<file path="config.mk">
export PLATFORM = asap7
export DESIGN_NAME = imem_loader_flat
export DESIGN_NICKNAME = d
export VERILOG_FILES = /design/src/rtl/imem_loader_if.sv /design/src/rtl/imem_loader.sv /design/src/flat_wrapper.sv
export SDC_FILE = /design/constraint.sdc
export NUM_CORES = 1
export LEC_CHECK = 0
export ABC_AREA = 1
export BUFFER_PORTS_ARGS = -buffer_cell BUFx4_ASAP7_75t_R
export CORE_MARGIN = 1.2
export CORE_UTILIZATION = 58
export CORNER = TC
export DETAILED_ROUTE_END_ITERATION = 12
export PLACE_DENSITY_LB_ADDON = 0.25
export SYNTH_ARGS = -nofsm -noshare
export SYNTH_HDL_FRONTEND = slang
export SYNTH_SLANG_ARGS = --single-unit
</file>
<file path="constraint.sdc">
# times in ps, capacitances in fF
create_clock -name clk -period 430 [get_ports clk]
set_clock_uncertainty 5 [all_clocks]
set_input_delay 86 -clock clk [delete_from_list [all_inputs] [get_ports clk]]
set_output_delay 86 -clock clk [all_outputs]
set_load 0.5 [all_outputs]
</file>
<file path="src/rtl/imem_loader_if.sv">
// Byte-stream input and instruction-memory write port of the program loader.
// The loader is the slave side; the host link / observer is the master side.
interface imem_loader_if #(
  parameter int ADDR_W = 10
);
  logic [7:0]        rx_data;
  logic              rx_valid;
  logic              rx_ready;
  logic              mem_we;
  logic [ADDR_W-1:0] mem_addr;
  logic [15:0]       mem_wdata;
  logic              cpu_hold;
  logic              done;
  logic              err;

  modport master (
    output rx_data, rx_valid,
    input  rx_ready, mem_we, mem_addr, mem_wdata, cpu_hold, done, err
  );

  modport slave (
    input  rx_data, rx_valid,
    output rx_ready, mem_we, mem_addr, mem_wdata, cpu_hold, done, err
  );
endinterface

</file>
<file path="src/rtl/imem_loader.sv">
// Framed byte-stream program loader: reassembles 16-bit words from a byte link
// and writes them sequentially into the instruction memory, holding the CPU meanwhile.
module imem_loader #(
  parameter int         ADDR_W    = 10,
  parameter logic [7:0] SYNC_BYTE = 8'hA5
) (
  input logic          clk,
  input logic          rst_n,
  imem_loader_if.slave bus
);

  localparam int                HI_W = ADDR_W - 8;
  localparam logic [ADDR_W-1:0] ONE  = ADDR_W'(1);

  typedef enum logic [3:0] {
    IDLE,
    AHI,
    ALO,
    CHI,
    CLO,
    DHI,
    DLO,
    WRITE,
    CHK
  } state_t;

  state_t            state;
  state_t            state_nxt;
  logic              ready_c;
  logic              accept;
  logic [HI_W-1:0]   addr_hi;
  logic [7:0]        addr_lo;
  logic [HI_W-1:0]   cnt_hi;
  logic [ADDR_W-1:0] hdr_cnt;
  logic [ADDR_W-1:0] remaining;
  logic [ADDR_W-1:0] mem_addr_q;
  logic [15:0]       wdata_q;
  logic [7:0]        hi_byte;
  logic [7:0]        checksum;
  logic              we_q;
  logic              hold_q;
  logic              done_q;
  logic              err_q;

  assign accept  = bus.rx_valid && ready_c;
  assign hdr_cnt = {cnt_hi, bus.rx_data};

  always_ff @(posedge clk or negedge rst_n) begin
    if (!rst_n) begin
      state <= IDLE;
    end else begin
      state <= state_nxt;
    end
  end

  // Every state except WRITE waits for an accepted byte; WRITE always lasts one cycle.
  always_comb begin
    state_nxt = state;
    case (state)
      IDLE:    if (accept && (bus.rx_data == SYNC_BYTE)) state_nxt = AHI;
      AHI:     if (accept) state_nxt = ALO;
      ALO:     if (accept) state_nxt = CHI;
      CHI:     if (accept) state_nxt = CLO;
      CLO:     if (accept) state_nxt = (hdr_cnt == '0) ? CHK : DHI;
      DHI:     if (accept) state_nxt = DLO;
      DLO:     if (accept) state_nxt = WRITE;
      WRITE:   state_nxt = (remaining == ONE) ? CHK : DHI;
      CHK:     if (accept) state_nxt = IDLE;
      default: state_nxt = IDLE;
    endcase
  end

  always_comb begin
    ready_c = (state != WRITE);
  end

  always_ff @(posedge clk or negedge rst_n) begin
    if (!rst_n) begin
      addr_hi <= '0;
      addr_lo <= '0;
      cnt_hi  <= '0;
    end else if (accept) begin
      case (state)
        AHI:     addr_hi <= bus.rx_data[HI_W-1:0];
        ALO:     addr_lo <= bus.rx_data;
        CHI:     cnt_hi  <= bus.rx_data[HI_W-1:0];
        default: ;
      endcase
    end
  end

  // remaining counts the words still to be written, including the one in WRITE.
  always_ff @(posedge clk or negedge rst_n) begin
    if (!rst_n) begin
      mem_addr_q <= '0;
      remaining  <= '0;
    end else if (state == WRITE) begin
      mem_addr_q <= mem_addr_q + ONE;
      remaining  <= remaining - ONE;
    end else if (accept && (state == CLO)) begin
      mem_addr_q <= {addr_hi, addr_lo};
      remaining  <= hdr_cnt;
    end
  end

  always_ff @(posedge clk or negedge rst_n) begin
    if (!rst_n) begin
      hi_byte  <= '0;
      wdata_q  <= '0;
      checksum <= '0;
    end else if (accept) begin
      case (state)
        IDLE: if (bus.rx_data == SYNC_BYTE) checksum <= '0;
        DHI: begin
          hi_byte  <= bus.rx_data;
          checksum <= checksum ^ bus.rx_data;
        end
        DLO: begin
          wdata_q  <= {hi_byte, bus.rx_data};
          checksum <= checksum ^ bus.rx_data;
        end
        default: ;
      endcase
    end
  end

  // Status flags are registered so that done/err line up with cpu_hold dropping.
  always_ff @(posedge clk or negedge rst_n) begin
    if (!rst_n) begin
      we_q   <= 1'b0;
      hold_q <= 1'b0;
      done_q <= 1'b0;
      err_q  <= 1'b0;
    end else begin
      we_q   <= (state_nxt == WRITE);
      done_q <= 1'b0;
      err_q  <= 1'b0;
      if (accept && (state == IDLE) && (bus.rx_data == SYNC_BYTE)) begin
        hold_q <= 1'b1;
      end else if (accept && (state == CHK)) begin
        hold_q <= 1'b0;
        done_q <= (bus.rx_data == checksum);
        err_q  <= (bus.rx_data != checksum);
      end
    end
  end

  assign bus.rx_ready  = ready_c;
  assign bus.mem_we    = we_q;
  assign bus.mem_addr  = mem_addr_q;
  assign bus.mem_wdata = wdata_q;
  assign bus.cpu_hold  = hold_q;
  assign bus.done      = done_q;
  assign bus.err       = err_q;

endmodule

</file>
<file path="src/flat_wrapper.sv">
// flat-port wrapper written by rule: the top's interface ports become plain ports
module imem_loader_flat 
#(
  parameter int         ADDR_W    = 10,
  parameter logic [7:0] SYNC_BYTE = 8'hA5
)
  (clk, rst_n, bus_rx_data, bus_rx_valid, bus_rx_ready, bus_mem_we, bus_mem_addr, bus_mem_wdata, bus_cpu_hold, bus_done, bus_err);
  imem_loader_if #(.ADDR_W(ADDR_W)) bus_i ();
  input logic clk;
  input logic rst_n;
  input wire logic [$bits(bus_i.rx_data)-1:0] bus_rx_data;
  input wire logic [$bits(bus_i.rx_valid)-1:0] bus_rx_valid;
  output wire logic [$bits(bus_i.rx_ready)-1:0] bus_rx_ready;
  output wire logic [$bits(bus_i.mem_we)-1:0] bus_mem_we;
  output wire logic [$bits(bus_i.mem_addr)-1:0] bus_mem_addr;
  output wire logic [$bits(bus_i.mem_wdata)-1:0] bus_mem_wdata;
  output wire logic [$bits(bus_i.cpu_hold)-1:0] bus_cpu_hold;
  output wire logic [$bits(bus_i.done)-1:0] bus_done;
  output wire logic [$bits(bus_i.err)-1:0] bus_err;
  assign bus_i.rx_data = bus_rx_data;
  assign bus_i.rx_valid = bus_rx_valid;
  assign bus_rx_ready = bus_i.rx_ready;
  assign bus_mem_we = bus_i.mem_we;
  assign bus_mem_addr = bus_i.mem_addr;
  assign bus_mem_wdata = bus_i.mem_wdata;
  assign bus_cpu_hold = bus_i.cpu_hold;
  assign bus_done = bus_i.done;
  assign bus_err = bus_i.err;
  imem_loader #(.ADDR_W(ADDR_W), .SYNC_BYTE(SYNC_BYTE)) u_core (.clk(clk), .rst_n(rst_n), .bus(bus_i));
endmodule
</file>
==> flow_metrics.py, run 1 <==
metrics = {
    "power": {
        "power.leakage_nw": 46.1,
        "p_per_area_nw_per_um2": 12900,
        "ir_drop_uv": 4890,
    },
    "outcome": {
        "status": "finished, final reports clean",
    },
    "floorplanning": {
        "dieArea_um2": 157,
        "design.core.area_um2": 97.6,
        "die_w_um": 12.5,
        "fp-row-count": 36,
        "fp.dieH_um": 12.5,
        "start_util": 0.608,
        "io_pins": 42,
    },
    "placed_design": {
        "place_congestion": 0.556,
        "dpl.hpwl_um": 769,
        "dp_slack_ps": 73.6,
        "port_buffers": 41,
    },
    "routing": {
        "vias": 3972,
        "via_per_inst": 6.47,
        "dr_wl_m3_um": 546,
        "wl_per_cell_um": 1.76,
        "drtIter0Drc": 63,
        "routed_wl_um": 1080,
        "ant_nets": 0,
        "route.layer.m2.wl_um": 381,
        "first_pass_iters": 4,
        "drc": 0,
        "wl_m4_um": 113,
    },
    "sta": {
        "tns_ps": 0,
        "slew_headroom": 0.397,
        "hold_violations": 0,
        "rsz0062_at_grt": "false",
        "fin_crit_ps": 365,
        "worstMarginPinSlew_ps": 193,
        "timing.final.ws_setup_ps": 64.8,
        "setup_viol": 0,
        "maxSlewViolCount": 0,
        "finalCritPeriodShare": 0.849,
        "fmax_mhz": 2740,
    },
    "cts": {
        "cts_hold_buffers": 0,
        "cts_setup_buffers": 0,
        "clockRootBuffer": "BUFx2",
        "clockBufferDepth": 2,
        "clk_transition_reported_paths_ps": 43,
        "cts_tree": "done",
        "clock-sinks": 72,
        "clkLatencyLatePin_ps": 68,
        "htreeDepth": 3,
        "postCtsResizedCells": 0,
        "cts_buffers": 9,
    },
    "grt": {
        "grt_pass1_wl_um": 1760,
        "grt_max_degree": 73,
        "grt_usage": 0.0885,
        "grt_pass1_vias": 3726,
        "gr-total-overflow": 0,
    },
    "setup_path": {
        "cp_top_family": "simple AND/OR/NAND/NOR gates",
        "crit_chain": "NAND2x1, INVx1, AND3x1, INVx1, NAND3x2, INVx3, OAI21x1, NAND2x1",
        "r2r_start": "u_core.state[2]$_DFF_PN0_",
        "cp_max_fo": 11,
        "cp_num_cells": 8,
        "crit_buf_inv": 3,
        "reg2reg_depth": 8,
        "end_kind": "flip-flop",
        "reg2reg_slack_ps": 65,
        "startpoint": "u_core.state[2]$_DFF_PN0_",
        "r2r_end": "u_core.checksum[0]$_DFFE_PN0P_",
        "critPathRequiredTime_ps": 487,
        "cpPeakStageDelay_ps": 86,
        "crit_type": "reg -> reg",
        "cp-endpoint": "u_core.checksum[0]$_DFFE_PN0P_",
        "cp_slowest_cell": "DFFASRHQNx1",
        "cp.arrival_ps": 423,
        "critPathLaunchType": "flip-flop",
    },
    "logic_synthesis": {
        "avgSynthCellArea_um2": 0.139,
        "synth_top_cell_by_area": "DFFASRHQNx1",
        "synth.cell_area_um2": 59.4,
        "synthCells": 427,
        "synthFlopType": "DFFASRHQNx1",
        "synth_seq_area_share": 0.460,
        "synth_seq_cells": 72,
        "ys_types": 33,
        "synth_area_leaders": "DFFASRHQNx1 46%, NOR2x1 11%, AO21x1 8.0%",
        "synth_warnings": 1,
        "yosys.area.top_type_share": 0.460,
        "synthArstFlopShare": 1.00,
    },
    "finish": {
        "fin_nets": 548,
        "antenna_cells": 0,
        "syn2layout_area_growth_pct": 17.0,
        "drive_gt1_frac": 0.173,
        "mostFrequentLayoutCells": "72 x NOR2x1, 72 x DFFASRHQNx1, 72 x TIEHIx1",
    },
    "hold_path": {
        "hold_class": "in -> async",
    },
    "job": {
        "drv_cap": 0,
    },
}
## cell type report
type | instances | area, um^2
Timing Repair Buffer | 45 | 4.53
Inverter | 65 | 3.00
Tap cell | 72 | 2.10
Sequential cell | 72 | 27.3
Clock buffer | 12 | 1.27
Fill cell | 535 | 28.2
Clock inverter | 4 | 0.394
Tie cell | 72 | 3.15
Multi-Input combinational cell | 272 | 27.7
## worst min path at each step
| stage | slack (ps) | start | to | cells after the start |
|---|---|---|---|---|
| 6_report | 38 | rst_n | u_core.remaining[4]$_DFFE_PN0P_ | 1 |
| 5_1_grt | 38 | bus_rx_data[6] | u_core.hi_byte[6]$_DFFE_PN0P_ | 2 |
| 4_1_cts | 42 | bus_rx_data[1] | u_core.hi_byte[1]$_DFFE_PN0P_ | 2 |
| 3_5_place_dp | 53 | u_core.bus.mem_addr[5]$_DFFE_PN0P_ | u_core.bus.mem_addr[5]$_DFFE_PN0P_ | 1 |
| 3_3_place_gp | 53 | u_core.bus.mem_addr[5]$_DFFE_PN0P_ | u_core.bus.mem_addr[5]$_DFFE_PN0P_ | 1 |
| 2_1_floorplan | 51 | u_core.bus.mem_addr[5]$_DFFE_PN0P_ | u_core.bus.mem_addr[5]$_DFFE_PN0P_ | 1 |
## sequential cells by signal, summed over array words and instances, names as in the netlist
| register | cells |
|---|---|
| u_core.addr_lo | 8 |
| u_core.bus.mem_wdata | 16 |
| u_core.bus.err | 1 |
| u_core.bus.cpu_hold | 1 |
| u_core.checksum | 8 |
| u_core.state | 4 |
| u_core.addr_hi | 2 |
| u_core.bus.mem_we | 1 |
| u_core.hi_byte | 8 |
| u_core.bus.done | 1 |
| u_core.bus.mem_addr | 10 |
| u_core.cnt_hi | 2 |
| u_core.remaining | 10 |
## worst reg2reg max path, stage by stage (launching register included)
cell and delay, ps:
DFFASRHQNx1 86, NAND2x1 24, INVx1 19, AND3x1 74, INVx1 40, NAND3x2 47, INVx3 34, OAI21x1 23
NAND2x1 11
## kinds of logic (layout without fill, tap and decap cells)
| group | Yosys count | after routing | share of synthesized area |
|---|---|---|---|
| AO/OA/AOI/OAI | 108 | 108 | 0.189 |
| AND/OR/NAND/NOR | 156 | 156 | 0.256 |
| other | 1 | 72 | 0.000737 |
| buffers and inverters | 82 | 126 | 0.0724 |
| XOR/XNOR | 8 | 8 | 0.0216 |
| flip-flops | 72 | 72 | 0.460 |
## per-layer routing
| layer | vias to the layer above | share of wire | track usage |
|---|---|---|---|
| M7 | - | 0 | 0 |
| M6 | 0 | 0 | 0 |
| M4 | 38 | 0.10 | 0.0244 |
| M2 | 2174 | 0.35 | 0.198 |
| M1 | 1524 | - | - |
| M5 | 0 | 0.037 | 0.0259 |
| M3 | 236 | 0.50 | 0.185 |
## per-stage QoR
stage / power [mW] / util / instances / hold slack, ps / instance area [um^2]
global placement: 0.760 / 0.695 / 598 / 52.7 / 67.8
detailed placement: 0.767 / 0.695 / 598 / 53.3 / 67.8
floorplan: 0.673 / - / 498 / 50.8 / 62.5
global route: 0.927 / 0.712 / 614 / 37.6 / 69.5
finish: 0.893 / 0.712 / 614 / 38.5 / 69.5
CTS: 0.895 / 0.712 / 614 / 42.2 / 69.5
## power breakdown
group,switching [mW],internal [mW],leakage [nW]
Clock,0.0775,0.0555,2.02
Sequential,0.0756,0.304,12.3
Combinational,0.191,0.190,31.8
Total,0.344,0.549,46.1
## cell usage after synthesis, drive strengths merged (2+ instances only)
library cell  count
OA21              6
NAND2            29
AO22              2
INV              65
AND4              6
NAND3            12
DFFASRHQN        72
OAI21            28
AND2              8
AND3             14
NOR3              2
AO21             54
OR4               3
OR3               4
BUF              17
AOI22             6
NOR2             75
AOI21             9
XOR2              8
(Power assumes the default switching activity.)
==> inputs of run 2 (changes only) <==
==> constraint.sdc (replaced) <==
# times in ps, capacitances in fF
create_clock -name clk -period 365 [get_ports clk]
set_clock_uncertainty 5 [all_clocks]
set_input_delay 73 -clock clk [delete_from_list [all_inputs] [get_ports clk]]
set_output_delay 73 -clock clk [all_outputs]
set_load 0.5 [all_outputs]
==> run 2 against run 1 <==
Flip-flop and latch count did not move. Wire length down 1.5%. Clock power is essentially flat. Cell count unchanged. Combinational power rose by 18%. Sequential share of layout area about the same. Register-to-register slack got worse by 33 ps. Critical endpoint is now bus_rx_ready. Largest cell class unchanged.
==> flow_metrics.py, run 2 (synthesis results as in run 1) <==
metrics = {
    "sta": {
        "fin_crit_ps": 351,
        "slew_headroom": 0.442,
        "setup_viol": 0,
        "maxSlewViolCount": 0,
        "finalCritPeriodShare": 0.962,
        "hold_violations": 0,
        "fmax_mhz": 2850,
        "tns_ps": 0,
        "whs_ps": 26.2,
        "worstMarginPinSlew_ps": 179,
        "rsz0062_at_grt": "false",
    },
    "grt": {
        "m4_usage": 0.0218,
        "top_usage_layer": "M2",
        "grt_pass1_vias": 3705,
        "grt_pass1_wl_um": 1750,
        "grt_util_m3": 0.181,
        "gr-total-overflow": 0,
        "grt_usage": 0.0871,
        "grt_max_degree": 73,
        "grt.m2_usage": 0.200,
    },
    "floorplanning": {
        "fp.dieH_um": 12.5,
        "fp-row-count": 36,
        "start_util": 0.608,
        "io_pins": 42,
        "design.core.area_um2": 97.6,
        "dieArea_um2": 157,
        "die_w_um": 12.5,
    },
    "placed_design": {
        "port_buffers": 41,
        "place_congestion": 0.542,
        "dpl.hpwl_um": 770,
    },
    "routing": {
        "route.layer.m2.wl_um": 372,
        "drc": 0,
        "first_pass_iters": 4,
        "drtIter0Drc": 98,
        "ant_nets": 0,
        "dr_wl_m3_um": 544,
        "wl_per_cell_um": 1.74,
        "vias": 3996,
        "wl_m4_um": 114,
        "via_per_inst": 6.51,
        "routed_wl_um": 1070,
    },
    "setup_path": {
        "crit_buf_inv": 1,
        "cp_slowest_cell": "DFFASRHQNx1",
        "cp_max_fo": 10,
        "cp.arrival_ps": 273,
        "end_kind": "output port",
        "critPathLaunchType": "flip-flop",
        "critPathRequiredTime_ps": 287,
        "cpPeakStageDelay_ps": 104,
        "crit_chain": "NOR2x2, NAND2x2, BUFx4",
        "cp_top_family": "flip-flops",
        "crit_type": "reg -> out",
    },
    "finish": {
        "syn2layout_area_growth_pct": 16.9,
        "largest_register_ffs": 16,
        "mostFrequentLayoutCells": "72 x NOR2x1, 72 x DFFASRHQNx1, 72 x TIEHIx1",
        "drive_gt1_frac": 0.173,
        "antenna_cells": 0,
        "final_util": 0.711,
        "fin_nets": 548,
    },
    "cts": {
        "clk_transition_reported_paths_ps": 40,
        "cts_buffers": 9,
        "cts_tree": "done",
        "cts_setup_buffers": 0,
        "postCtsResizedCells": 0,
        "clkLatencyLatePin_ps": 68,
        "cts_hold_buffers": 0,
        "htreeDepth": 3,
        "clock-sinks": 72,
        "clockRootBuffer": "BUFx2",
        "clockBufferDepth": 2,
    },
    "outcome": {
        "status": "finished, final reports clean",
    },
    "power": {
        "power.leakage_nw": 45.5,
        "p_per_area_nw_per_um2": 14900,
        "ir_drop_uv": 5280,
        "power_mw": 1.03,
    },
    "job": {
        "drv_cap": 0,
    },
    "hold_path": {
        "hold_class": "in -> async",
    },
}
run 2: through the flow:
| step | instance area [um^2] | instances | setup WS, ps |
|---|---|---|---|
| final | 69.4 | 614 | 13.9 |
| after global routing | 69.4 | 614 | 4.16 |
| after CTS | 69.4 | 614 | 14.9 |
| after global placement | 67.8 | 598 | 49.4 |
| after detailed placement | 67.8 | 598 | 39.3 |
| after floorplan | 62.5 | 498 | 58.1 |
run 2: power breakdown:
part	switching, mW	internal (mW)
logic	0.225	0.226
registers	0.0890	0.358
clock network	0.0912	0.0446
total	0.405	0.628
run 2: path summary, 6_finish.rpt:
| kind | startpoint | to | slack (ps) | cells past startpoint |
|---|---|---|---|---|
| worst max-delay path | u_core.state[0]$_DFF_PN0_ | bus_rx_ready | 14 | 3 |
| worst min-delay path | rst_n | u_core.remaining[7]$_DFFE_PN0P_ | 26 | 1 |
| worst max register to register | u_core.state[0]$_DFF_PN0_ | u_core.remaining[8]$_DFFE_PN0P_ | 32 | 7 |
| worst min register to register | u_core.bus.mem_addr[5]$_DFFE_PN0P_ | u_core.bus.mem_addr[5]$_DFFE_PN0P_ | 50 | 1 |
| max in group asynchronous | rst_n | u_core.bus.mem_addr[9]$_DFFE_PN0P_ | 278 | 1 |
| min in group clk | bus_rx_data[2] | u_core.addr_lo[2]$_DFFE_PN0P_ | 30 | 2 |
run 2: metal layers:
| metal | vias to the layer above | share of wire |
|---|---|---|
| M2 | 2199 | 0.35 |
| M5 | 0 | 0.032 |
| M3 | 236 | 0.51 |
| M7 | - | 0 |
| M6 | 0 | 0 |
| M1 | 1524 | - |
| M4 | 37 | 0.11 |
run 2: final cells by class:
| class | instances | area, um^2 |
|---|---|---|
| inverter | 65 | 3.00 |
| clock inverter | 5 | 0.685 |
| tap | 72 | 2.10 |
| sequential | 72 | 27.3 |
| multi-input combinational | 272 | 27.7 |
| fill | 526 | 28.2 |
| timing repair buffer | 45 | 4.53 |
| clock buffer | 11 | 0.904 |
| tie | 72 | 3.15 |
